This design was run with modified .lib files in place of the original ASAP7 PDK's. Gate delays, capacitances and power were changed (see the excerpt below), so these are not the results of the original ASAP7. The PDK's .lef, .gds and wire RC files are unchanged.

==> config.mk <==
export PLATFORM = asap7
export DESIGN_NAME = calc_alu
export DESIGN_NICKNAME = d
export VERILOG_FILES = /design/src/rtl/calc_pkg.sv /design/src/rtl/calc_seq_core.sv /design/src/rtl/calc_alu.sv
export SDC_FILE = /design/constraint.sdc
export NUM_CORES = 1
export LEC_CHECK = 0
export ABC_CLOCK_PERIOD_IN_PS = 430
export BC_NLDM_LIB_FILES = /design/modified/asap7sc7p5t_AO_RVT_FF_nldm_211120.lib /design/modified/asap7sc7p5t_INVBUF_RVT_FF_nldm_220122.lib /design/modified/asap7sc7p5t_OA_RVT_FF_nldm_211120.lib /design/modified/asap7sc7p5t_SIMPLE_RVT_FF_nldm_211120.lib /design/modified/asap7sc7p5t_SEQ_RVT_FF_nldm_220123.lib
export BUFFER_PORTS_ARGS = -buffer_cell BUFx4_ASAP7_75t_R
export CELL_PAD_IN_SITES_DETAIL_PLACEMENT = 1
export CELL_PAD_IN_SITES_GLOBAL_PLACEMENT = 1
export CORE_AREA = 1.2 1.2 20.6 20.8
export CORNER = BC
export CTS_CLUSTER_SIZE = 40
export DETAILED_ROUTE_END_ITERATION = 8
export DIE_AREA = 0 0 21.8 22
export GPL_ROUTABILITY_DRIVEN = 1
export PLACE_DENSITY = 0.77
export SETUP_SLACK_MARGIN = 15.0
export SYNTH_ARGS = -nofsm -noshare
export SYNTH_HDL_FRONTEND = slang
export SYNTH_HIERARCHICAL = 1
export SYNTH_MINIMUM_KEEP_SIZE = 0
export SYNTH_SLANG_ARGS = --single-unit
==> constraint.sdc <==
# times in ps, capacitances in fF
create_clock -name clk -period 430 [get_ports clk]
set_clock_uncertainty 10 [all_clocks]
set_input_delay 43 -clock clk [delete_from_list [all_inputs] [get_ports clk]]
set_output_delay 43 -clock clk [all_outputs]
set_load 3 [all_outputs]
==> src/rtl/calc_pkg.sv <==
// Shared definitions for the calculator datapath: opcodes and ALU FSM states.
// Used by calc_alu, calc_seq_core, the command parser and the result formatter.
package calc_pkg;

  localparam int unsigned OP_W = 2;

  // Opcode encoding shared with the parser and the result formatter
  typedef enum logic [OP_W-1:0] {
    OP_ADD = 2'b00,
    OP_SUB = 2'b01,
    OP_MUL = 2'b10,
    OP_DIV = 2'b11
  } op_t;

  typedef enum logic [1:0] {
    IDLE = 2'b00,
    ITER = 2'b01,
    FIN  = 2'b10
  } state_t;

endpackage

==> src/rtl/calc_seq_core.sv <==
// Iterative datapath shared by shift-add multiply and restoring divide.
// Ports:
//   clk, rst       clock, asynchronous active-high reset
//   load           latch operands, clear accumulator and counter
//   step           perform one iteration
//   is_div         operation select latched on load (1 = divide)
//   load_lo        initial low word: multiplier (MUL) or dividend (DIV)
//   load_opd       fixed operand: multiplicand (MUL) or divisor (DIV)
//   cnt            iterations completed since load
//   result         {hi, lo}: product, or {remainder, quotient}
module calc_seq_core #(
  parameter int unsigned WIDTH = 16,
  parameter int unsigned CNT_W = $clog2(WIDTH + 1)
) (
  input  logic               clk,
  input  logic               rst,
  input  logic               load,
  input  logic               step,
  input  logic               is_div,
  input  logic [WIDTH-1:0]   load_lo,
  input  logic [WIDTH-1:0]   load_opd,
  output logic [CNT_W-1:0]   cnt,
  output logic [2*WIDTH-1:0] result
);

  logic [WIDTH-1:0] hi;
  logic [WIDTH-1:0] lo;
  logic [WIDTH-1:0] opd;
  logic             div_q;

  logic [WIDTH:0]   mul_sum_c;
  logic [WIDTH:0]   trial_c;
  logic [WIDTH:0]   trial_diff_c;
  logic             trial_ge_c;

  // Multiply: add multiplicand into the high word when the multiplier LSB is set,
  // then shift {carry, hi, lo} right by one.
  assign mul_sum_c = {1'b0, hi} + (lo[0] ? {1'b0, opd} : (WIDTH + 1)'(0));

  // Divide: shift the next dividend bit into the partial remainder and try a subtract.
  // The remainder stays below the divisor, so a successful trial fits in WIDTH bits.
  assign trial_c      = {hi, lo[WIDTH-1]};
  assign trial_diff_c = trial_c - {1'b0, opd};
  assign trial_ge_c   = (trial_c >= {1'b0, opd});

  // Iteration registers
  always_ff @(posedge clk or posedge rst) begin
    if (rst) begin
      hi    <= '0;
      lo    <= '0;
      opd   <= '0;
      div_q <= 1'b0;
      cnt   <= '0;
    end else if (load) begin
      hi    <= '0;
      lo    <= load_lo;
      opd   <= load_opd;
      div_q <= is_div;
      cnt   <= '0;
    end else if (step) begin
      cnt <= cnt + CNT_W'(1);
      if (div_q) begin
        if (trial_ge_c) begin
          hi <= trial_diff_c[WIDTH-1:0];
          lo <= {lo[WIDTH-2:0], 1'b1};
        end else begin
          hi <= trial_c[WIDTH-1:0];
          lo <= {lo[WIDTH-2:0], 1'b0};
        end
      end else begin
        hi <= mul_sum_c[WIDTH:1];
        lo <= {mul_sum_c[0], lo[WIDTH-1:1]};
      end
    end
  end

  assign result = {hi, lo};

endmodule

==> src/rtl/calc_alu.sv <==
// Four-function calculator ALU: single-cycle ADD/SUB, iterative MUL/DIV.
// Ports:
//   clk, rst   clock, asynchronous active-high reset
//   start      request, accepted only in IDLE
//   op         opcode (op_t encoding), sampled with start
//   src1/src2  operands A and B, sampled with start
//   busy       iterative operation in progress
//   done       one-cycle pulse, calc_res and flags valid
//   calc_res   2*WIDTH result (DIV: {remainder, quotient})
//   neg        SUB result negative
//   err        DIV by zero
module calc_alu
  import calc_pkg::*;
#(
  parameter int unsigned WIDTH = 16,
  parameter int unsigned CNT_W = $clog2(WIDTH + 1)
) (
  input  logic               clk,
  input  logic               rst,
  input  logic               start,
  input  logic [OP_W-1:0]    op,
  input  logic [WIDTH-1:0]   src1,
  input  logic [WIDTH-1:0]   src2,
  output logic               busy,
  output logic               done,
  output logic [2*WIDTH-1:0] calc_res,
  output logic               neg,
  output logic               err
);

  localparam int unsigned RES_W = 2 * WIDTH;

  state_t             state;
  state_t             state_nx;

  op_t                op_c;
  logic               div_zero_c;
  logic               iter_req_c;
  logic               last_step_c;

  logic               accept_c;
  logic               commit_iter_c;
  logic               core_load_c;
  logic               core_step_c;

  logic [CNT_W-1:0]   cnt;
  logic [RES_W-1:0]   core_res;

  logic [WIDTH:0]     add_c;
  logic [WIDTH:0]     sub_c;

  logic               busy_nx;
  logic               done_nx;
  logic [RES_W-1:0]   res_nx;
  logic               neg_nx;
  logic               err_nx;

  assign op_c        = op_t'(op);
  assign div_zero_c  = (op_c == OP_DIV) && (src2 == '0);
  assign iter_req_c  = (op_c == OP_MUL) || ((op_c == OP_DIV) && !div_zero_c);
  assign last_step_c = (cnt == CNT_W'(WIDTH - 1));

  // Single-cycle results; bit WIDTH carries the carry (ADD) or borrow/sign (SUB)
  assign add_c = {1'b0, src1} + {1'b0, src2};
  assign sub_c = {1'b0, src1} - {1'b0, src2};

  // State register
  always_ff @(posedge clk or posedge rst) begin
    if (rst) state <= IDLE;
    else     state <= state_nx;
  end

  // Next-state logic
  always_comb begin
    state_nx = state;
    case (state)
      IDLE:    if (start && iter_req_c) state_nx = ITER;
      ITER:    if (last_step_c)         state_nx = FIN;
      FIN:                              state_nx = IDLE;
      default:                          state_nx = IDLE;
    endcase
  end

  // FSM control strobes
  always_comb begin
    accept_c      = 1'b0;
    commit_iter_c = 1'b0;
    core_load_c   = 1'b0;
    core_step_c   = 1'b0;
    case (state)
      IDLE: begin
        accept_c    = start;
        core_load_c = start && iter_req_c;
      end
      ITER:    core_step_c   = 1'b1;
      FIN:     commit_iter_c = 1'b1;
      default: ;
    endcase
  end

  calc_seq_core #(
    .WIDTH (WIDTH),
    .CNT_W (CNT_W)
  ) u_seq_core (
    .clk      (clk),
    .rst      (rst),
    .load     (core_load_c),
    .step     (core_step_c),
    .is_div   (op_c == OP_DIV),
    .load_lo  ((op_c == OP_MUL) ? src2 : src1),
    .load_opd ((op_c == OP_MUL) ? src1 : src2),
    .cnt      (cnt),
    .result   (core_res)
  );

  // Output next values; result and flags change only on the edge that raises done
  always_comb begin
    res_nx  = calc_res;
    neg_nx  = neg;
    err_nx  = err;
    done_nx = 1'b0;
    busy_nx = (state_nx != IDLE);
    if (accept_c && !iter_req_c) begin
      done_nx = 1'b1;
      neg_nx  = 1'b0;
      err_nx  = 1'b0;
      case (op_c)
        OP_ADD: res_nx = RES_W'(add_c);
        OP_SUB: begin
          res_nx = {{(WIDTH - 1){sub_c[WIDTH]}}, sub_c};
          neg_nx = sub_c[WIDTH];
        end
        OP_DIV: begin
          res_nx = '1;
          err_nx = 1'b1;
        end
        default: ;
      endcase
    end
    if (commit_iter_c) begin
      done_nx = 1'b1;
      res_nx  = core_res;
      neg_nx  = 1'b0;
      err_nx  = 1'b0;
    end
  end

  // Output registers
  always_ff @(posedge clk or posedge rst) begin
    if (rst) begin
      busy     <= 1'b0;
      done     <= 1'b0;
      calc_res <= '0;
      neg      <= 1'b0;
      err      <= 1'b0;
    end else begin
      busy     <= busy_nx;
      done     <= done_nx;
      calc_res <= res_nx;
      neg      <= neg_nx;
      err      <= err_nx;
    end
  end

endmodule

==> asap7_excerpts/config.mk <==
# Some lines of asap7/config.mk
# A value set with ?= is a default, which the design's own settings replace.
export DONT_USE_CELLS          = *x1p*_ASAP7* *xp*_ASAP7*
export DONT_USE_CELLS          += SDF* ICG*
export IO_PLACER_H             ?= M4
export IO_PLACER_V             ?= M5
export PLACE_DENSITY ?= 0.60
export MIN_ROUTING_LAYER       ?= M2
export MIN_CLK_ROUTING_LAYER   ?= M4
export MAX_ROUTING_LAYER       ?= M7
==> asap7_excerpts/tech.lef <==
# Some lines of asap7/lef/asap7_tech_1x_201209.lef
LAYER M1
  TYPE ROUTING ;
  DIRECTION VERTICAL ;
  PITCH 0.036 ;
  WIDTH 0.018 ;
END M1
LAYER M2
  TYPE ROUTING ;
  DIRECTION HORIZONTAL ;
  WIDTH 0.018 ;
  PITCH 0.045 0.036 ;
END M2
LAYER M3
  TYPE ROUTING ;
  DIRECTION VERTICAL ;
  PITCH 0.036 ;
  WIDTH 0.018 ;
END M3
LAYER M4
  TYPE ROUTING ;
  DIRECTION HORIZONTAL ;
  PITCH 0.048 ;
  WIDTH 0.024 ;
END M4
LAYER M5
  TYPE ROUTING ;
  DIRECTION VERTICAL ;
  PITCH 0.048 ;
  WIDTH 0.024 ;
END M5
LAYER M6
  TYPE ROUTING ;
  DIRECTION HORIZONTAL ;
  PITCH 0.064 ;
  WIDTH 0.032 ;
END M6
LAYER M7
  TYPE ROUTING ;
  DIRECTION VERTICAL ;
  PITCH 0.064 ;
  WIDTH 0.032 ;
  TYPE ROUTING ;
  DIRECTION VERTICAL ;
END M7
# Some lines of asap7/lef/asap7sc7p5t_28_R_1x_220121a.lef
SITE asap7sc7p5t
  CLASS CORE ;
  SIZE 0.054 BY 0.270 ;
END asap7sc7p5t
==> asap7_excerpts/setRC.tcl <==
# Some lines of asap7/setRC.tcl
# kohm/um and fF/um, for estimates until the routed wires are extracted.
set_layer_rc -layer M2 -resistance 4.62311E-02 -capacitance 1.84542E-01
set_layer_rc -layer M3 -resistance 3.63251E-02 -capacitance 1.53955E-01
set_layer_rc -layer M4 -resistance 2.03083E-02 -capacitance 1.89434E-01
set_layer_rc -layer M5 -resistance 1.93005E-02 -capacitance 1.71593E-01
set_layer_rc -layer M6 -resistance 1.18619E-02 -capacitance 1.76146E-01
set_layer_rc -layer M7 -resistance 1.25311E-02 -capacitance 1.47030E-01
set_wire_rc -signal -resistance 3.23151E-02 -capacitance 1.73323E-01
set_wire_rc -clock -resistance 5.13971E-02 -capacitance 1.44549E-01
==> asap7_excerpts/modified/cells.lib <==
/* modified .lib: these are not the original PDK's values */
/* Excerpt of the modified library that the flow read. It holds, for a selection of cell families,
   the type with the most total area after synthesis of the first run. It also covers part of the
   worst setup path after layout of the first run. Some of that path's arcs have their delay table,
   with only the index points near the path's slews and loads. Where several tables fit an arc's
   edges, the slowest sets its delay; tables that set no delay on this path are left out. The other
   tables are samples, cut to their first index points. All files have the units and conditions of
   the first. Other cells, attributes and tables are omitted. */
/* /design/modified/asap7sc7p5t_AO_RVT_FF_nldm_211120.lib (modified) */
library (asap7sc7p5t_AO_RVT_FF_nldm_211120) {
  delay_model : table_lookup;
  capacitive_load_unit (1,ff);
  leakage_power_unit : "1pW";
  time_unit : "1ps";
  voltage_unit : "1V";
  nom_voltage : 0.77;
  lu_table_template (delay_template_7x7_x1) {
    variable_1 : input_net_transition;
    variable_2 : total_output_net_capacitance;
  }
  power_lut_template (power_template_7x7_x1) {
    variable_1 : input_transition_time;
    variable_2 : total_output_net_capacitance;
  }
  cell (AO21x1_ASAP7_75t_R) {
    area : 0.08748;
    leakage_power () {
      value : 32.806;
    }
    pin (Y) {
      direction : output;
      function : "(A1 * A2) + (B)";
      internal_power () {
        related_pin : "B";
        when : "(!A1 * !A2)";
        rise_power (power_template_7x7_x1) {
          index_1 ("5, 10, 20");
          index_2 ("0.72, 1.44, 2.88");
          values ( \
            "0.118335, 0.123902, 0.12873", \
            "0.112653, 0.117234, 0.122231", \
            "0.109326, 0.113478, 0.118756" \
          );
        }
      }
    }
    pin (A1) {
      direction : input;
      capacitance : 0.545607;
    }
    pin (A2) {
      direction : input;
      capacitance : 0.558072;
    }
    pin (B) {
      direction : input;
      capacitance : 0.558327;
    }
  }
  cell (AO22x1_ASAP7_75t_R) {
    area : 0.13122;
    pin (Y) {
      direction : output;
      function : "(A1 * A2) + (B1 * B2)";
      timing () {
        related_pin : "B1";
        timing_sense : positive_unate;
        timing_type : combinational;
        when : "(!A1 * A2 * B2)";
        cell_fall (delay_template_7x7_x1) {
          index_1 ("5, 10");
          index_2 ("1.44, 2.88");
          values ( \
            "16.4199, 19.652", \
            "17.5504, 20.7934" \
          );
        }
      }
    }
    pin (A1) {
      direction : input;
      capacitance : 0.365306;
    }
    pin (A2) {
      direction : input;
      capacitance : 0.396962;
    }
    pin (B1) {
      direction : input;
      capacitance : 0.386748;
    }
    pin (B2) {
      direction : input;
      capacitance : 0.410194;
    }
  }
}
/* /design/modified/asap7sc7p5t_INVBUF_RVT_FF_nldm_220122.lib (modified) */
library (asap7sc7p5t_INVBUF_RVT_FF_nldm_211120) {
  lu_table_template (delay_template_7x7_x1) {
    variable_1 : input_net_transition;
    variable_2 : total_output_net_capacitance;
  }
  cell (BUFx2_ASAP7_75t_R) {
    area : 0.0729;
    leakage_power () {
      value : 44.3591;
    }
    pin (Y) {
      direction : output;
      function : "A";
    }
    pin (A) {
      direction : input;
      capacitance : 0.421241;
    }
  }
  cell (BUFx3_ASAP7_75t_R) {
    area : 0.08748;
    pin (Y) {
      direction : output;
      function : "A";
      timing () {
        related_pin : "A";
        timing_sense : positive_unate;
        timing_type : combinational;
        cell_fall (delay_template_7x7_x1) {
          index_1 ("20, 40");
          index_2 ("23.04, 46.08, 92.16");
          values ( \
            "47.3729, 71.519, 119.725", \
            "54.0829, 78.2417, 126.396" \
          );
        }
      }
    }
    pin (A) {
      direction : input;
      capacitance : 0.506264;
    }
  }
  cell (INVx1_ASAP7_75t_R) {
    area : 0.04374;
    leakage_power () {
      value : 25.7668;
    }
    pin (Y) {
      direction : output;
      function : "!A";
    }
    pin (A) {
      direction : input;
      capacitance : 0.717902;
    }
  }
  cell (INVx2_ASAP7_75t_R) {
    area : 0.05832;
    pin (Y) {
      direction : output;
      function : "!A";
      timing () {
        related_pin : "A";
        timing_sense : negative_unate;
        timing_type : combinational;
        cell_rise (delay_template_7x7_x1) {
          index_1 ("80, 160");
          index_2 ("5.76, 11.52, 23.04");
          values ( \
            "30.7077, 44.1261, 64.1994", \
            "41.6732, 59.815, 86.7478" \
          );
        }
      }
    }
    pin (A) {
      direction : input;
      capacitance : 1.38647;
    }
  }
}
/* /design/modified/asap7sc7p5t_OA_RVT_FF_nldm_211120.lib (modified) */
library (asap7sc7p5t_OA_RVT_FF_nldm_211120) {
  lu_table_template (delay_template_7x7_x1) {
    variable_1 : input_net_transition;
    variable_2 : total_output_net_capacitance;
  }
  cell (OA21x2_ASAP7_75t_R) {
    area : 0.10206;
    leakage_power () {
      value : 65.1162;
    }
    pin (Y) {
      direction : output;
      function : "(A1 * B) + (A2 * B)";
    }
    pin (A1) {
      direction : input;
      capacitance : 0.451401;
    }
    pin (A2) {
      direction : input;
      capacitance : 0.473398;
    }
    pin (B) {
      direction : input;
      capacitance : 0.464514;
    }
  }
  cell (OA31x2_ASAP7_75t_R) {
    area : 0.2187;
    pin (Y) {
      direction : output;
      function : "(A1 * B1) + (A2 * B1) + (A3 * B1)";
      timing () {
        related_pin : "A3";
        timing_sense : positive_unate;
        timing_type : combinational;
        cell_rise (delay_template_7x7_x1) {
          index_1 ("5, 10, 20");
          index_2 ("1.44, 2.88, 5.76");
          values ( \
            "17.1224, 19.6899, 23.8732", \
            "18.2646, 20.7791, 25.007", \
            "20.8866, 23.3871, 27.6056" \
          );
        }
      }
    }
    pin (A1) {
      direction : input;
      capacitance : 0.713107;
    }
    pin (A2) {
      direction : input;
      capacitance : 0.716251;
    }
    pin (A3) {
      direction : input;
      capacitance : 0.845844;
    }
    pin (B1) {
      direction : input;
      capacitance : 0.406;
    }
  }
}
/* /design/modified/asap7sc7p5t_SIMPLE_RVT_FF_nldm_211120.lib (modified) */
library (asap7sc7p5t_SIMPLE_RVT_FF_nldm_250407) {
  lu_table_template (delay_template_7x7) {
    variable_1 : input_net_transition;
    variable_2 : total_output_net_capacitance;
  }
  power_lut_template (power_template_7x7) {
    variable_1 : input_transition_time;
    variable_2 : total_output_net_capacitance;
  }
  cell (AND3x1_ASAP7_75t_R) {
    area : 0.08748;
    cell_leakage_power : 38.6894;
    leakage_power () {
      value : 38.6894;
    }
    pin (Y) {
      direction : output;
      function : "(A * B * C)";
      timing () {
        related_pin : "A";
        timing_sense : positive_unate;
        timing_type : combinational;
        cell_rise (delay_template_7x7) {
          index_1 ("5, 10, 20");
          index_2 ("0.72, 1.44, 2.88");
          values ( \
            "14.912, 17.3356, 21.474", \
            "16.1008, 18.5109, 22.6429", \
            "18.4573, 20.8801, 25.0251" \
          );
        }
      }
    }
    pin (A) {
      direction : input;
      capacitance : 0.470392;
    }
    pin (B) {
      direction : input;
      capacitance : 0.440962;
    }
    pin (C) {
      direction : input;
      capacitance : 0.4647;
    }
  }
  cell (MAJx2_ASAP7_75t_R) {
    area : 0.13122;
    cell_leakage_power : 88.6966;
    leakage_power () {
      value : 88.6966;
    }
    pin (Y) {
      direction : output;
      function : "(A * B) + (A * C) + (B * C)";
      timing () {
        related_pin : "A";
        timing_sense : positive_unate;
        timing_type : combinational;
        cell_rise (delay_template_7x7) {
          index_1 ("5, 10");
          index_2 ("1.44, 2.88");
          values ( \
            "15.9085, 18.3698", \
            "17.2911, 19.7486" \
          );
        }
      }
    }
    pin (A) {
      direction : input;
      capacitance : 0.534672;
    }
    pin (B) {
      direction : input;
      capacitance : 1.01307;
    }
    pin (C) {
      direction : input;
      capacitance : 0.872419;
    }
  }
  cell (NAND2x1_ASAP7_75t_R) {
    area : 0.08748;
    cell_leakage_power : 33.5905;
    leakage_power () {
      value : 33.5905;
    }
    pin (Y) {
      direction : output;
      function : "(!A) + (!B)";
      timing () {
        related_pin : "A";
        timing_sense : negative_unate;
        timing_type : combinational;
        cell_rise (delay_template_7x7) {
          index_1 ("5, 10");
          index_2 ("0.72, 1.44, 2.88");
          values ( \
            "5.89375, 7.41547, 10.3735", \
            "7.13942, 8.67023, 11.6484" \
          );
        }
      }
    }
    pin (A) {
      direction : input;
      capacitance : 0.981872;
    }
    pin (B) {
      direction : input;
      capacitance : 0.9833;
    }
  }
  cell (NOR2x1_ASAP7_75t_R) {
    area : 0.08748;
    cell_leakage_power : 34.4047;
    leakage_power () {
      value : 34.4047;
    }
    pin (Y) {
      direction : output;
      function : "(!A * !B)";
      timing () {
        related_pin : "A";
        timing_sense : negative_unate;
        timing_type : combinational;
        cell_rise (delay_template_7x7) {
          index_1 ("5, 10, 20");
          index_2 ("0.72, 1.44, 2.88");
          values ( \
            "8.9924, 11.496, 16.3928", \
            "10.6076, 13.1912, 18.1125", \
            "12.6886, 15.7689, 21.2372" \
          );
        }
      }
    }
    pin (A) {
      direction : input;
      capacitance : 1.03497;
    }
    pin (B) {
      direction : input;
      capacitance : 1.04898;
    }
  }
  cell (OR3x1_ASAP7_75t_R) {
    area : 0.08748;
    cell_leakage_power : 32.0349;
    leakage_power () {
      value : 32.0349;
    }
    pin (Y) {
      direction : output;
      function : "(A) + (B) + (C)";
      timing () {
        related_pin : "A";
        timing_sense : positive_unate;
        timing_type : combinational;
        cell_rise (delay_template_7x7) {
          index_1 ("5, 10, 20");
          index_2 ("0.72, 1.44, 2.88");
          values ( \
            "9.98553, 12.0661, 15.9658", \
            "11.3922, 13.4754, 17.3826", \
            "13.3136, 15.4268, 19.3875" \
          );
        }
      }
    }
    pin (A) {
      direction : input;
      capacitance : 0.477197;
    }
    pin (B) {
      direction : input;
      capacitance : 0.447627;
    }
    pin (C) {
      direction : input;
      capacitance : 0.471776;
    }
  }
  cell (TIEHIx1_ASAP7_75t_R) {
    area : 0.04374;
    cell_leakage_power : 0.484314;
    leakage_power () {
      value : 0.484314;
    }
    pin (H) {
      direction : output;
      function : "1";
    }
  }
  cell (XNOR2x2_ASAP7_75t_R) {
    area : 0.16038;
    cell_leakage_power : 71.0079;
    leakage_power () {
      value : 71.0079;
    }
    pin (Y) {
      direction : output;
      function : "(A * B) + (!A * !B)";
      timing () {
        related_pin : "A";
        timing_sense : non_unate;
        timing_type : combinational;
        cell_rise (delay_template_7x7) {
          index_1 ("5, 10, 20");
          index_2 ("1.44, 2.88");
          values ( \
            "21.7721, 24.1528", \
            "22.9852, 25.3717", \
            "25.1085, 27.4919" \
          );
        }
      }
      internal_power () {
        related_pin : "B";
        rise_power (power_template_7x7) {
          index_1 ("5, 10, 20");
          index_2 ("1.44, 2.88, 5.76");
          values ( \
            "0.679068, 0.689784, 0.698879", \
            "0.672581, 0.682656, 0.692307", \
            "0.668648, 0.678925, 0.688666" \
          );
        }
      }
    }
    pin (A) {
      direction : input;
      capacitance : 0.919904;
    }
    pin (B) {
      direction : input;
      capacitance : 0.862189;
    }
  }
}
/* /design/modified/asap7sc7p5t_SEQ_RVT_FF_nldm_220123.lib (modified) */
library (asap7sc7p5t_SEQ_RVT_FF_nldm_220123) {
  lu_table_template (delay_template_7x7) {
    variable_1 : input_net_transition;
    variable_2 : total_output_net_capacitance;
  }
  power_lut_template (passive_power_template_7x1) {
    variable_1 : input_transition_time;
  }
  cell (DFFASRHQNx1_ASAP7_75t_R) {
    area : 0.37908;
    leakage_power () {
      value : 118.216;
    }
    pin (QN) {
      direction : output;
      function : "IQN";
      timing () {
        related_pin : "CLK";
        timing_sense : non_unate;
        timing_type : rising_edge;
        cell_fall (delay_template_7x7) {
          index_1 ("20, 40");
          index_2 ("5.76, 11.52, 23.04");
          values ( \
            "54.657, 68.6363, 93.5694", \
            "58.3879, 72.3757, 97.3395" \
          );
        }
      }
    }
    pin (CLK) {
      direction : input;
      capacitance : 0.52831;
      internal_power () {
        when : "(!D * !RESETN * !SETN * !QN)";
        rise_power (passive_power_template_7x1) {
          index_1 ("5, 10");
          values ( \
            "0.34119, 0.336253" \
          );
        }
      }
    }
    pin (D) {
      direction : input;
      capacitance : 0.6546;
    }
    pin (RESETN) {
      direction : input;
      capacitance : 0.843054;
    }
    pin (SETN) {
      direction : input;
      capacitance : 1.22268;
    }
    ff (IQN,IQNN) {
      clear : "!SETN";
      clocked_on : "CLK";
      next_state : "!D";
      preset : "!RESETN";
    }
  }
}
# results with the modified .lib
* Word-level counts from Yosys, hierarchy flattened
Index checks and enable logic that the tools add are counted.
** Storage, ports and cells
- Bits of input ports :: 37
- Register bits :: 92
- Logic and storage cells :: 69
- Output and inout port bits :: 36
** Cells by class
- Add/sub/neg operators :: 5
- Mux-type cells :: 31
- Reductions and logical operators :: 15
- Eq/ne operators :: 6
- $lt $le $gt $ge :: 1
** Operators with widths (number)
- 2-to-1 mux 16 bit :: 10
- case mux 32 bit (3 select lines) :: 1
- 2-to-1 mux 32 bit :: 2
- adder 16 x 16 -> 17 bit :: 2
- greater-or-equal comparator 17 x 16 -> 1 bit :: 1
- subtractor 16 x 16 -> 17 bit :: 1
- zero test 16 bit :: 1
- subtractor 16 bit :: 1
- 2-to-1 mux 1 bit :: 13
- 2-to-1 mux 5 bit :: 2
- equality test 2 bit (second input constant) :: 3
- nonzero test 2 bit :: 3
- adder 5 x 1 -> 5 bit (second input constant) :: 1
- equality test 5 x 4 -> 1 bit (second input constant) :: 1
- equality test 2 x 1 -> 1 bit (second input constant) :: 2
- logical AND 1 bit :: 4
- zero test 2 bit :: 2
- 2-to-1 mux 2 bit :: 2
- case mux 2 bit (2 select lines) :: 1
- nonzero test 4 bit :: 1
- zero test 1 bit :: 2
- AND reduction 2 bit :: 1
- logical OR 1 bit :: 1

* Longest topological paths before layout
Gate-level depths: netlist of the first run.
- Depth after elaboration :: 9
- Gate-level depth with buffers :: 16
- Depth with buffers taken out :: 13

* Modules after synthesis
Netlist of the first run, hierarchy kept.
** By module, submodules not included
- calc_seq_core :: sequential area each 20.470 sq um, area each 80.015 sq um, cells an instance 617, instances 1
- calc_alu :: sequential area each 14.405 sq um, area each 67.987 sq um, cells an instance 582, instances 1

* Worst setup path before layout of the first run
Ideal clock, no wire load.
- Kind :: flip-flop to flip-flop
- Start :: register u_seq_core.lo[0]
- End :: register u_seq_core.hi[13]
- Stages on the path, launching flop included :: 17
- Required time :: 406.7 ps
- Setup slack :: 50.2 ps
- Arrival :: 356.5 ps
- Period minus slack after synthesis :: 379.8 ps
- Path buffers :: 4
- Library setup time :: 13.3 ps
- Path through :: DFFASRHQNx1 -> BUFx6f -> BUFx6f -> BUFx4f -> BUFx3 -> NOR2x1 -> FAx1 -> OA21x2 -> OA21x2 -> OA21x2 -> OR3x1 -> AO32x1 -> OAI21x1 -> AO21x1 -> XNOR2x2 -> OA21x2 -> AOI21x1
** Between the ends
- Longest elaborated chain between the ends :: 5
** Ends and longest elaborated chain
- start, declared :: RTL line calc_seq_core.sv:27 : logic [WIDTH-1:0] lo;
- start signal, assigned :: RTL line calc_seq_core.sv:56 : lo <= load_lo;
- start signal, assigned :: RTL line calc_seq_core.sv:65 : lo <= {lo[WIDTH-2:0], 1'b1};
- start signal, assigned :: RTL line calc_seq_core.sv:68 : lo <= {lo[WIDTH-2:0], 1'b0};
- 2-to-1 mux 16 bit :: RTL line calc_seq_core.sv:38 : assign mul_sum_c = {1'b0, hi} + (lo[0] ? {1'b0, opd} : (WIDTH + 1)'(0));
- adder 16 x 16 -> 17 bit :: RTL line calc_seq_core.sv:38
- 2-to-1 mux 16 bit :: RTL line calc_seq_core.sv:62 : if (div_q) begin
- 2-to-1 mux 16 bit :: RTL line calc_seq_core.sv:60 : end else if (step) begin
- 2-to-1 mux 16 bit :: RTL line calc_seq_core.sv:54 : end else if (load) begin
- end signal, assigned :: RTL line calc_seq_core.sv:64 : hi <= trial_diff_c[WIDTH-1:0];
- end signal, assigned :: RTL line calc_seq_core.sv:67 : hi <= trial_c[WIDTH-1:0];
- end signal, assigned :: RTL line calc_seq_core.sv:71 : hi <= mul_sum_c[WIDTH:1];
- end, declared :: RTL line calc_seq_core.sv:26 : logic [WIDTH-1:0] hi;
Every way passes these cells. The select of a mux whose other input is x is not followed.
A chain may end at the register's enable or synchronous reset.

* Worst setup path after layout of the first run
- Start :: register u_seq_core.lo[0]
- End :: register u_seq_core.hi[12]
The elaborated chain is that of the path after synthesis.

* The excerpt's cells in the synthesized netlist of the first run
** Instances and area
- DFFASRHQNx1 :: number 92, total area 34.875 sq um
- XNOR2x2 :: number 76, total area 12.189 sq um
- AO21x1 :: number 107, total area 9.360 sq um
- OA21x2 :: number 80, total area 8.165 sq um
- AND3x1 :: number 74, total area 6.474 sq um
- NAND2x1 :: number 74, total area 6.474 sq um
- BUFx2 :: number 80, total area 5.832 sq um
- INVx1 :: number 121, total area 5.293 sq um
- MAJx2 :: number 39, total area 5.118 sq um
- NOR2x1 :: number 53, total area 4.636 sq um
- OR3x1 :: number 24, total area 2.100 sq um
- BUFx3 :: number 15, total area 1.312 sq um
- AO22x1 :: number 8, total area 1.050 sq um
- OA31x2 :: number 3, total area 0.656 sq um
- INVx2 :: number 9, total area 0.525 sq um
- TIEHIx1 :: number 2, total area 0.087 sq um
- other types (33) :: number 342, total area 43.857 sq um
- all cells :: number 1199, total area 148.002 sq um

* Slew, load and delay along the final worst setup path of the first run
Extracted parasitics: loads include the wires, and delays are computed at the effective capacitance, not at the whole load.
** Start of the path
- Kind :: flip-flop to flip-flop
- Clock arrival at the launching flip-flop :: 67.2 ps
** Arc by arc
- DFFASRHQNx1 :: pins CLK->QN, transitions rise->fall, input wire delay 0.0 ps, input transition 29.7 ps, output load 5.82 fF, arc delay 56.4 ps
- BUFx3 :: pins A->Y, transitions fall->fall, input wire delay 0.3 ps, input transition 37.7 ps, output load 33.36 fF, arc delay 55.2 ps
- INVx2 :: pins A->Y, transitions fall->rise, input wire delay 15.1 ps, input transition 99.2 ps, output load 7.76 fF, arc delay 37.8 ps
- OA21x2 :: pins A1->Y, transitions rise->rise, input wire delay 0.9 ps, input transition 50.5 ps, output load 0.93 fF, arc delay 23.0 ps
- OA31x2 :: pins A3->Y, transitions rise->rise, input wire delay 0.1 ps, input transition 8.3 ps, output load 1.61 fF, arc delay 18.1 ps
- OAI21x1 :: pins A2->Y, transitions rise->fall, input wire delay 0.2 ps, input transition 10.5 ps, output load 0.98 fF, arc delay 7.1 ps
- AO22x1 :: pins B1->Y, transitions fall->fall, input wire delay 0.1 ps, input transition 9.0 ps, output load 2.19 fF, arc delay 18.9 ps
- OAI21x1 :: pins A2->Y, transitions fall->rise, input wire delay 0.2 ps, input transition 13.1 ps, output load 2.61 fF, arc delay 13.3 ps
- OA22x2 :: pins B2->Y, transitions rise->rise, input wire delay 0.4 ps, input transition 19.9 ps, output load 1.17 fF, arc delay 17.3 ps
- XNOR2x2 :: pins A->Y, transitions rise->rise, input wire delay 0.1 ps, input transition 9.6 ps, output load 0.65 fF, arc delay 21.6 ps
- AO21x1 :: pins A2->Y, transitions rise->rise, input wire delay 0.0 ps, input transition 6.9 ps, output load 0.56 fF, arc delay 10.0 ps
- OA211x2 :: pins A2->Y, transitions rise->rise, input wire delay 0.1 ps, input transition 7.1 ps, output load 0.69 fF, arc delay 16.6 ps
** End of the path
- Arrival :: 380.2 ps
- Required time :: 475.2 ps
- Setup slack :: 95.0 ps

# results with the modified .lib
==> flow_summary.toml, run 1 <==
[pwr]
p_leak_nw = 48.1
ir_drop_mv = 5.78
powerDensity_nw_per_um2 = 19900

[detailed_routing]
viasPerCell = 8.04
vias = 11400
wl_m2_microns = 1490
wl_m4_microns = 243
drt_iter0_markers = 307
wl_microns = 3810
dr_wl_m3_microns = 2020
drc = 0
ant_nets = 0
first_pass_iters = 4
routedWlPerCell_microns = 2.69

[worst_setup_path]
cp_max_fo = 34
r2r_start = "u_seq_core/lo[0]"
r2r_cells = 11
cp_slowest_cell = "DFFASRHQNx1"
critPathLaunch = "u_seq_core/lo[0]"
end_kind = "flip-flop"
r2r_slack_ps = 95
path_class = "reg2reg"
crit_arrival_ps = 380
path_common_cell = "OAI21x1"
cp.required_ps = 475
crit_chain = "BUFx3 > INVx2 > OA21x2 > OA31x2 > OAI21x1 > AO22x1 > OAI21x1 > OA22x2 > XNOR2x2 > AO21x1 > OA211x2"
max_stage_delay_ps = 56
worstSetupStartpointType = "flip-flop"

[cts]
path_clk_slew_ps = 30
root_buffer = "BUFx4"
cts_made_buffers = 9
cts_tree = "done"
cts_setup_buffers = 0
cts.sink_count = 92
htreeDepth = 3
clk_latency_ps = 68
clockBufferDepth = 2

[logic_synthesis]
yosysSeqAreaShare = 0.236
synth_area_sq_um = 148
ys_warn_count = 33
synth-seq-cells = 92
syn-instance-count = 1199
synth.avg_cell_area_sq_um = 0.123
synth_cell_types = 49

[finish]
areaGrowthSynthToFinish_pct = 5.33
fin_nets = 1304
mostFrequentLayoutCells = "INVx1, AO21x1, DFFASRHQNx1, TIEHIx1, BUFx4"
multi_input_area_sq_um = 96.6
post-route-util = 0.415
fin_cells = 1412
layout_commonest_cell = "INVx1"
drive_above_1_share = 0.368
nFillCells = 2379
n_antenna_cell = 0
seqCellArea_sq_um = 34.9

[timing]
tightest_slew_ps = 217
layout_min_cycle_time_ps = 335
slew_violations = 0
max_slew_margin = 0.321
setup_tns_ps = 0
fmax_ghz = 2.99
worst_hold_slack_ps = 9.07
finalCritPeriodShare = 0.779
hold_viol = 0
rsz0062_at_grt = "no"
setup_viol = 0

[grt]
overflow = 0
globalRoute.busiestLayer = "M2"
grt_pass1_wl_microns = 5770
grt_max_degree = 55
m2_usage = 0.214
m4_usage = 0.0143
grt_use_total = 0.0938
grt_pass1_vias = 10300
use_m3 = 0.208

[run]
maxCapViolations = 0

[floorplan]
core_region_area_sq_um = 376
die_w_microns = 21.8
fp-row-count = 72
dieArea_sq_um = 480
start_util = 0.394
die_h_microns = 22
ios = 73

[status]
status = "complete, no violations"

[min_path]
hold_depth = 3
hp-class = "in2reg"
hp-start = "src2[4]"

[placement]
dp.cells = 1396
place.gp.congestion = 0.579
io_buffer_count = 72
hpwl_microns = 2910
==> per-layer routing <==
metal	part of all wire	vias up
M7	0	-
M3	0.53	584
M1	-	4144
M5	0.014	0
M4	0.064	50
M6	0	0
M2	0.39	6575
==> cells in the mapped netlist, drive strengths merged <==
cell       count  area, sq um
AND2          60         5.37
AND3          74         6.47
AND4           7        0.714
AND5           2        0.408
AO21         107         9.36
AO211          4        0.933
AO22           9         1.20
AO221         39         5.70
AO222          3        0.525
AO31           6         1.40
AO32          26         3.03
AOI21         10         1.17
AOI211         8         1.40
AOI22         11         1.60
AOI221         1        0.204
BUF          117         10.3
DFFASRHQN     92         34.9
FA             3        0.612
INV          134         6.11
MAJ           39         5.12
NAND2         74         6.47
NAND3          2        0.321
NOR2          54         4.78
NOR3           1        0.160
OA21          80         8.16
OA211         34         3.97
OA22           7         1.02
OA31           3        0.656
OAI21         19         2.22
OAI22          3        0.437
OR2           19         1.66
OR3           24         2.10
OR4           12         1.22
OR5            2        0.233
TIEHI          2       0.0875
XNOR2         90         14.6
XOR2          21         3.37
==> power breakdown <==
part           switching [mW]  total (mW)  internal (mW)
clock network           0.128       0.177         0.0489
registers               0.256       0.845          0.589
logic                    1.02        2.07           1.05
==> layout make-up <==
| type | count | area share |
|---|---|---|
| flip-flops and latches | 92 | 0.224 |
| multi-input cells | 854 | 0.620 |
| inverters | 134 | 0.0393 |
| clock buffers | 9 | 0.00589 |
| well taps | 144 | 0.0269 |
| clock inverters | 6 | 0.00636 |
| tie cells | 92 | 0.0258 |
| repair buffers | 81 | 0.0521 |
==> path summary, 6_finish.rpt <==
path	to
max	u_seq_core/hi[12]
min	u_seq_core/opd[4]
max reg2reg	u_seq_core/hi[12]
min reg2reg	err
max in group asynchronous	calc_res[22]
min in group asynchronous	u_seq_core/hi[5]
==> what timing repair did <==
item	CTS	global route
hold buffers	1	0
hold endpoints to repair	2	0
resized for setup	0	0
==> state kept, by name, indices dropped and copies added (netlist names) <==
name	cells
calc_res	32
err	1
done	1
state	2
u_seq_core/opd	16
busy	1
neg	1
u_seq_core/hi	16
u_seq_core/cnt	5
u_seq_core/lo	16
u_seq_core/div_q	1
==> per-stage QoR <==
stage	worst slack (ps)	area, sq um	total power [mW]
finish	95.0	156	3.09
global route	90.9	156	3.21
CTS	104	156	3.09
detailed placement	92.1	154	2.91
global placement	96.6	154	2.89
floorplan	50.2	152	2.67
==> critical path: cells and delay by family (launching register included) <==
family          cells  cell delay, ps
compound gates      8             124
buf+inv             2              93
flops               1              56
xor+xnor            1              22
==> logic make-up (layout without fill, tap and decap cells) <==
family / Yosys count / after routing / share of synthesized area
DFF: 92 / 92 / 0.236
buffers and inverters: 251 / 230 / 0.111
AOI/OAI and AO/OA: 370 / 370 / 0.290
xor gates and xnor gates: 111 / 111 / 0.122
and+or+nand+nor: 331 / 331 / 0.202
adders and majority gates: 42 / 42 / 0.0387
other: 2 / 92 / 0.000591
Note: power is estimated with default switching activity, not from simulation.
==> run 2, diff against run 1 <==
--- a/config.mk
+++ b/config.mk
@@ -5,18 +5,19 @@
 export SDC_FILE = /design/constraint.sdc
 export NUM_CORES = 1
 export LEC_CHECK = 0
-export ABC_CLOCK_PERIOD_IN_PS = 430
+export ABC_AREA = 1
+export ABC_CLOCK_PERIOD_IN_PS = 300
 export BC_NLDM_LIB_FILES = /design/modified/asap7sc7p5t_AO_RVT_FF_nldm_211120.lib /design/modified/asap7sc7p5t_INVBUF_RVT_FF_nldm_220122.lib /design/modified/asap7sc7p5t_OA_RVT_FF_nldm_211120.lib /design/modified/asap7sc7p5t_SIMPLE_RVT_FF_nldm_211120.lib /design/modified/asap7sc7p5t_SEQ_RVT_FF_nldm_220123.lib
 export BUFFER_PORTS_ARGS = -buffer_cell BUFx4_ASAP7_75t_R
 export CELL_PAD_IN_SITES_DETAIL_PLACEMENT = 1
 export CELL_PAD_IN_SITES_GLOBAL_PLACEMENT = 1
-export CORE_AREA = 1.2 1.2 20.6 20.8
+export CORE_AREA = 1.2 1.2 21.9 22.1
 export CORNER = BC
 export CTS_CLUSTER_SIZE = 40
 export DETAILED_ROUTE_END_ITERATION = 8
-export DIE_AREA = 0 0 21.8 22
+export DIE_AREA = 0 0 23.1 23.3
 export GPL_ROUTABILITY_DRIVEN = 1
-export PLACE_DENSITY = 0.77
+export PLACE_DENSITY = 0.81
 export SETUP_SLACK_MARGIN = 15.0
 export SYNTH_ARGS = -nofsm -noshare
 export SYNTH_HDL_FRONTEND = slang
==> constraint.sdc (replaced) <==
# times in ps, capacitances in fF
create_clock -name clk -period 300 [get_ports clk]
set_clock_uncertainty 10 [all_clocks]
set_input_delay 30 -clock clk [delete_from_list [all_inputs] [get_ports clk]]
set_output_delay 30 -clock clk [all_outputs]
set_load 3 [all_outputs]
# results with the modified .lib
==> run 2 against run 1 <==
Die area rose by 12%; first-iteration DRC count down 27%; maximum frequency grew 25%; highest routed layer unchanged; global-route usage grew 0.67 points; register-to-register slack got worse by 63 ps; flip-flop and latch count stayed put.
==> flow_summary.toml, run 2 <==
[status]
status = "complete, no violations"

[timing]
rsz0062_at_grt = "no"
setup_viol = 0
setup_tns_ps = 0
tightest_slew_ps = 122
slew_violations = 0
fmax_ghz = 3.73
max_slew_margin = 0.620
finalCritPeriodShare = 0.895
layout_min_cycle_time_ps = 268
hold_viol = 0

[logic_synthesis]
synth-seq-cells = 92
synthTopCellsByCount = "NAND2x1, INVx1, AOI21x1"
yosysTopAreaCell = "DFFASRHQNx1"
synth_fa_ha_area_frac = 0.00520
synth-simple-area-share = 0.324
synth_ff_type = "DFFASRHQNx1"
yosys.area_share.xor_xnor = 0.0167
synth_comb_area_leader = "simple AND/OR/NAND/NOR gates"
synth-compound-area-share = 0.318
async_flop_share = 1.00
yosysSeqAreaShare = 0.207
synth_cell_types = 40
ys_top_cells_by_area = "DFFASRHQNx1, NAND2x1, AOI21x1"
ys_warn_count = 33
syn-instance-count = 1504
netlist.area_leader.share = 0.207
synth_area_sq_um = 168
synth.avg_cell_area_sq_um = 0.112
synthMostInstantiatedCell = "NAND2x1"

[worst_setup_path]
r2r_start = "u_seq_core/lo[0]"
worst_path_dominant_cell_family = "simple AND/OR/NAND/NOR gates"
worstSetupStartpointType = "flip-flop"
rr_endpoint = "u_seq_core/hi[9]"
cp_slowest_cell = "DFFASRHQNx1"
crit_arrival_ps = 314
crit_chain = "BUFx4f > NOR2x1 > FAx1 > INVx1 > NAND3x1 > AOI21x1 > NAND2x1 > AOI21x1 > AOI21x1 > INVx1 > NAND2x1 > NAND2x1 > NAND2x1 > NAND2x1 > NAND2x1"
r2r_slack_ps = 32
cp.required_ps = 346
crit_cells = 15
path_class = "reg2reg"
critPathLaunch = "u_seq_core/lo[0]"
path_buf_inv = 3
end_kind = "flip-flop"
max_stage_delay_ps = 50
worstSetupEndpoint = "u_seq_core/hi[9]"
path_common_cell = "NAND2x1"
cp_max_fo = 16
r2r_cells = 15

[detailed_routing]
drc = 0
routedWlPerCell_microns = 2.42
ant_nets = 0
first_pass_iters = 4
viasPerCell = 7.10
wl_microns = 4430
vias = 13000
drt_iter0_markers = 223

[cts]
cts_tree = "done"
htreeDepth = 3
cts.sink_count = 92
cts_setup_buffers = 0
root_buffer = "BUFx4"
clockBufferDepth = 2
path_clk_slew_ps = 34
clk_latency_ps = 69
cts_made_buffers = 9

[finish]
layout_commonest_cell = "NAND2x1"
areaGrowthSynthToFinish_pct = 9.70
n_antenna_cell = 0
largest_reg_flops = 32
drive_above_1_share = 0.220
fin_nets = 1716
mostFrequentLayoutCells = "NAND2x1, INVx1, AOI21x1"
top_register = "calc_res"

[placement]
place.gp.congestion = 0.603
hpwl_microns = 3660
io_buffer_count = 72

[min_path]
hp-start = "op[0]"
hp-class = "in2reg"

[run]
maxCapViolations = 0

[pwr]
ir_drop_mv = 8.03
total_power_mw = 4.60
p_leak_nw = 52.9
powerDensity_nw_per_um2 = 24900

[grt]
grt_max_degree = 42
grt_pass1_vias = 12700
grt_pass1_wl_microns = 6880
overflow = 0
use_m3 = 0.231
m4_usage = 0.0153
m2_usage = 0.218
grt_use_total = 0.100
globalRoute.busiestLayer = "M3"

[floorplan]
ios = 73
fp-row-count = 76
die_h_microns = 23.3
start_util = 0.397
core_region_area_sq_um = 423
dieArea_sq_um = 538
die_w_microns = 23.1
[run 2: power breakdown]
| part | total [mW] | switching, mW | internal [mW] |
|---|---|---|---|
| logic | 3.29 | 2.22 | 1.07 |
| clock network | 0.291 | 0.200 | 0.0909 |
| registers | 1.02 | 0.230 | 0.791 |
| total | 4.60 | 2.65 | 1.95 |
[run 2: worst min path at each step]
stage | to | slack [ps] | cells past startpoint
2_1_floorplan | calc_res[1] | 22 | 1
3_3_place_gp | calc_res[1] | 24 | 1
3_5_place_dp | calc_res[1] | 25 | 1
4_1_cts | u_seq_core/lo[11] | 3 | 4
5_1_grt | u_seq_core/lo[11] | 3 | 4
6_report | calc_res[12] | 6 | 4
[run 2: metal layers]
| layer | wire length (microns) | up-vias |
|---|---|---|
| M4 | 310 | 60 |
| M7 | 0 | - |
| M1 | - | 5011 |
| M3 | 2410 | 581 |
| M6 | 0 | 0 |
| M5 | 84 | 0 |
| M2 | 1630 | 7367 |
[run 2: per-stage QoR]
stage / cells / instance area [sq um] / utilization / hold slack, ps / worst slack (ps)
detailed placement: 1763 / 178 / 0.421 / 24.7 / 33.7
floorplan: 1594 / 172 / - / 22.0 / 17.0
global placement: 1763 / 178 / 0.421 / 24.5 / 35.4
CTS: 1833 / 184 / 0.436 / 3.09 / 24.8
global route: 1833 / 184 / 0.436 / 2.65 / 18.4
finish: 1833 / 184 / 0.436 / 6.08 / 31.6
[run 2: final cells by class]
cell class,instances,area [sq um]
clock buffers,10,1.15
clock inverters,6,1.25
fillers,2910,239
inverters,281,13.4
multi-input cells,1053,112
flip-flops and latches,92,34.9
well taps,152,4.43
tie cells,92,4.02
repair buffers,147,13.5
[run 2: what timing repair did]
item,CTS,global route
hold endpoints to repair,71,0
setup endpoints to repair,0,1
resized for setup,0,1
hold buffers,54,0
[run 2: cell families (layout without fill, tap and decap cells)]
family,Yosys count,count (layout)
other,2,92
xor gates and xnor gates,17,17
and+or+nand+nor,557,557
buffers and inverters,357,444
adders and majority gates,5,5
AOI/OAI and AO/OA,474,474
DFF,92,92
[run 2: worst register-to-register path, stage by stage, from the launching register on]
cell	delay, ps
DFFASRHQNx1	50
BUFx4f	36
NOR2x1	20
FAx1	24
INVx1	19
NAND3x1	14
AOI21x1	12
NAND2x1	11
AOI21x1	11
AOI21x1	11
INVx1	9
NAND2x1	7
NAND2x1	6
NAND2x1	6
NAND2x1	6
NAND2x1	6
==> run 3, diff against run 2 <==
==> constraint.sdc (replaced) <==
# times in ps, capacitances in fF
create_clock -name clk -period 300 [get_ports clk]
set_clock_uncertainty 10 [all_clocks]
set_input_delay 60 -clock clk [delete_from_list [all_inputs] [get_ports clk]]
set_output_delay 60 -clock clk [all_outputs]
set_load 3 [all_outputs]
# results with the modified .lib
==> run 3 against run 2 <==
Sequential share of layout area up 0.39 points; largest cell class unchanged; largest power group unchanged; critical path type unchanged; highest routed layer unchanged; non-clock buffer count is 47 lower; critical path depth is the same; final area is 2.0% lower.
==> flow_summary.toml, run 3 (synthesis results as in run 2) <==
[placement]
hpwl_microns = 3710
io_buffer_count = 72
pre_cts_slack_ps = 6.65
placed_area_sq_um = 179
place.gp.congestion = 0.583

[finish]
n_antenna_cell = 0
seqCellArea_sq_um = 34.9
areaGrowthSynthToFinish_pct = 7.46
layout_commonest_cell = "NAND2x1"
fin_nets = 1669
drive_above_1_share = 0.200
nFillCells = 2885
largest_reg_flops = 32
mostFrequentLayoutCells = "NAND2x1, INVx1, AOI21x1"
multi_input_area_sq_um = 112
top_register = "calc_res"
final_cell_area_sq_um = 181

[run]
maxCapViolations = 0

[grt]
grt_pass1_wl_microns = 6730
grt_pass1_vias = 12300
grt_max_degree = 39
overflow = 0
grt_use_total = 0.0984

[cts]
cts.sink_count = 92
ctsResizeCount = 0
cts_setup_buffers = 0
cts_tree = "done"
root_buffer = "BUFx4"
path_clk_slew_ps = 31
clockBufferDepth = 2
clk_latency_ps = 70
cts_hold_buffers = 0
htreeDepth = 3
cts_made_buffers = 9

[worst_setup_path]
worstSetupStartpointType = "flip-flop"
r2r_cells = 15
cp.required_ps = 345
r2r_slack_ps = 27
cp_max_fo = 16
crit_arrival_ps = 318
rr_endpoint = "u_seq_core/hi[9]"
r2r_start = "u_seq_core/lo[0]"
path_class = "reg2reg"
end_kind = "flip-flop"

[floorplan]
core_region_area_sq_um = 423
dieArea_sq_um = 538
fp-row-count = 76
ios = 73
die_w_microns = 23.1
start_util = 0.397
die_h_microns = 23.3

[timing]
tightest_slew_ps = 117
setup_viol = 0
max_slew_margin = 0.634
slew_violations = 0
rsz0062_at_grt = "no"
setup_tns_ps = 0
layout_setup_ws_ps = 27.2
worst_hold_slack_ps = 10.9
fmax_ghz = 3.67
layout_min_cycle_time_ps = 273
finalCritPeriodShare = 0.909
hold_viol = 0

[status]
status = "complete, no violations"

[pwr]
p_seq_frac = 0.225
ir_drop_mv = 7.25
p_leak_nw = 52.2
p_clk_frac = 0.058
powerDensity_nw_per_um2 = 25300
combPwrFrac = 0.717
internal_power_mw = 1.92
switching_share = 0.578
p_switching_mw = 2.64

[detailed_routing]
drc = 0
ant_nets = 0
wl_microns = 4350
routedWlPerCell_microns = 2.43
drt_iter0_markers = 168
first_pass_iters = 4
vias = 12900
viasPerCell = 7.24

[min_path]
hp-class = "in2reg"
whs_endpoint = "calc_res[13]"
hp-start = "op[0]"
hold_depth = 3
==> run 3: final cells by class <==
cell class | count | share of cell area
clock buffer | 10 | 0.00573
clock inverter | 6 | 0.00428
inverter | 281 | 0.0748
multi-input combinational | 1053 | 0.619
sequential | 92 | 0.193
tap | 152 | 0.0245
tie | 92 | 0.0223
timing repair buffer | 100 | 0.0563
==> run 3: through the flow <==
step | instances | power, mW | utilization
3_3_place_gp | 1770 | 4.25 | 0.422
3_5_place_dp | 1770 | 4.30 | 0.422
4_1_cts | 1786 | 4.56 | 0.427
6_report | 1786 | 4.56 | 0.427
2_1_floorplan | 1594 | 3.89 | -
5_1_grt | 1786 | 4.76 | 0.427
==> run 3: how the worst max path moves through the flow <==
stage / from / end / cells after the start
after floorplan: src2[2] / u_seq_core/lo[9] / 14
after global placement: src2[11] / u_seq_core/cnt[1] / 10
after detailed placement: src2[11] / u_seq_core/cnt[2] / 10
after CTS: u_seq_core/lo[0] / u_seq_core/hi[9] / 15
after global routing: u_seq_core/hi[0] / u_seq_core/hi[9] / 16
final: u_seq_core/lo[0] / u_seq_core/hi[9] / 15
==> run 3: power by group through the flow <==
stage / Sequential, mW / Combinational (mW) / Clock, mW
after floorplan: 0.897 / 2.99 / 0
after global placement: 1.04 / 3.21 / 0
after detailed placement: 1.04 / 3.26 / 0
after CTS: 1.02 / 3.27 / 0.266
after global routing: 1.04 / 3.44 / 0.282
final: 1.03 / 3.27 / 0.267
==> run 3: per-layer routing <==
| layer | global-route usage | vias up | routed length [microns] |
|---|---|---|---|
| M1 | - | 4913 | - |
| M2 | 0.219 | 7325 | 1620 |
| M3 | 0.225 | 636 | 2350 |
| M4 | 0.0101 | 55 | 300 |
| M5 | 0.0168 | 0 | 79 |
| M6 | 0 | 0 | 0 |
| M7 | 0 | - | 0 |
==> run 3: worst max-delay path, stage by stage, from the launching register on <==
cell and delay (ps):
DFFASRHQNx1 50, BUFx4f 37, NOR2x1 19, FAx1 24, INVx1 19, NAND3x1 14
AOI21x1 12, NAND2x1 11, AOI21x1 11, AOI21x1 11, INVx1 8, NAND2x1 7
NAND2x1 6, NAND2x1 6, NAND2x1 5, NAND2x1 6
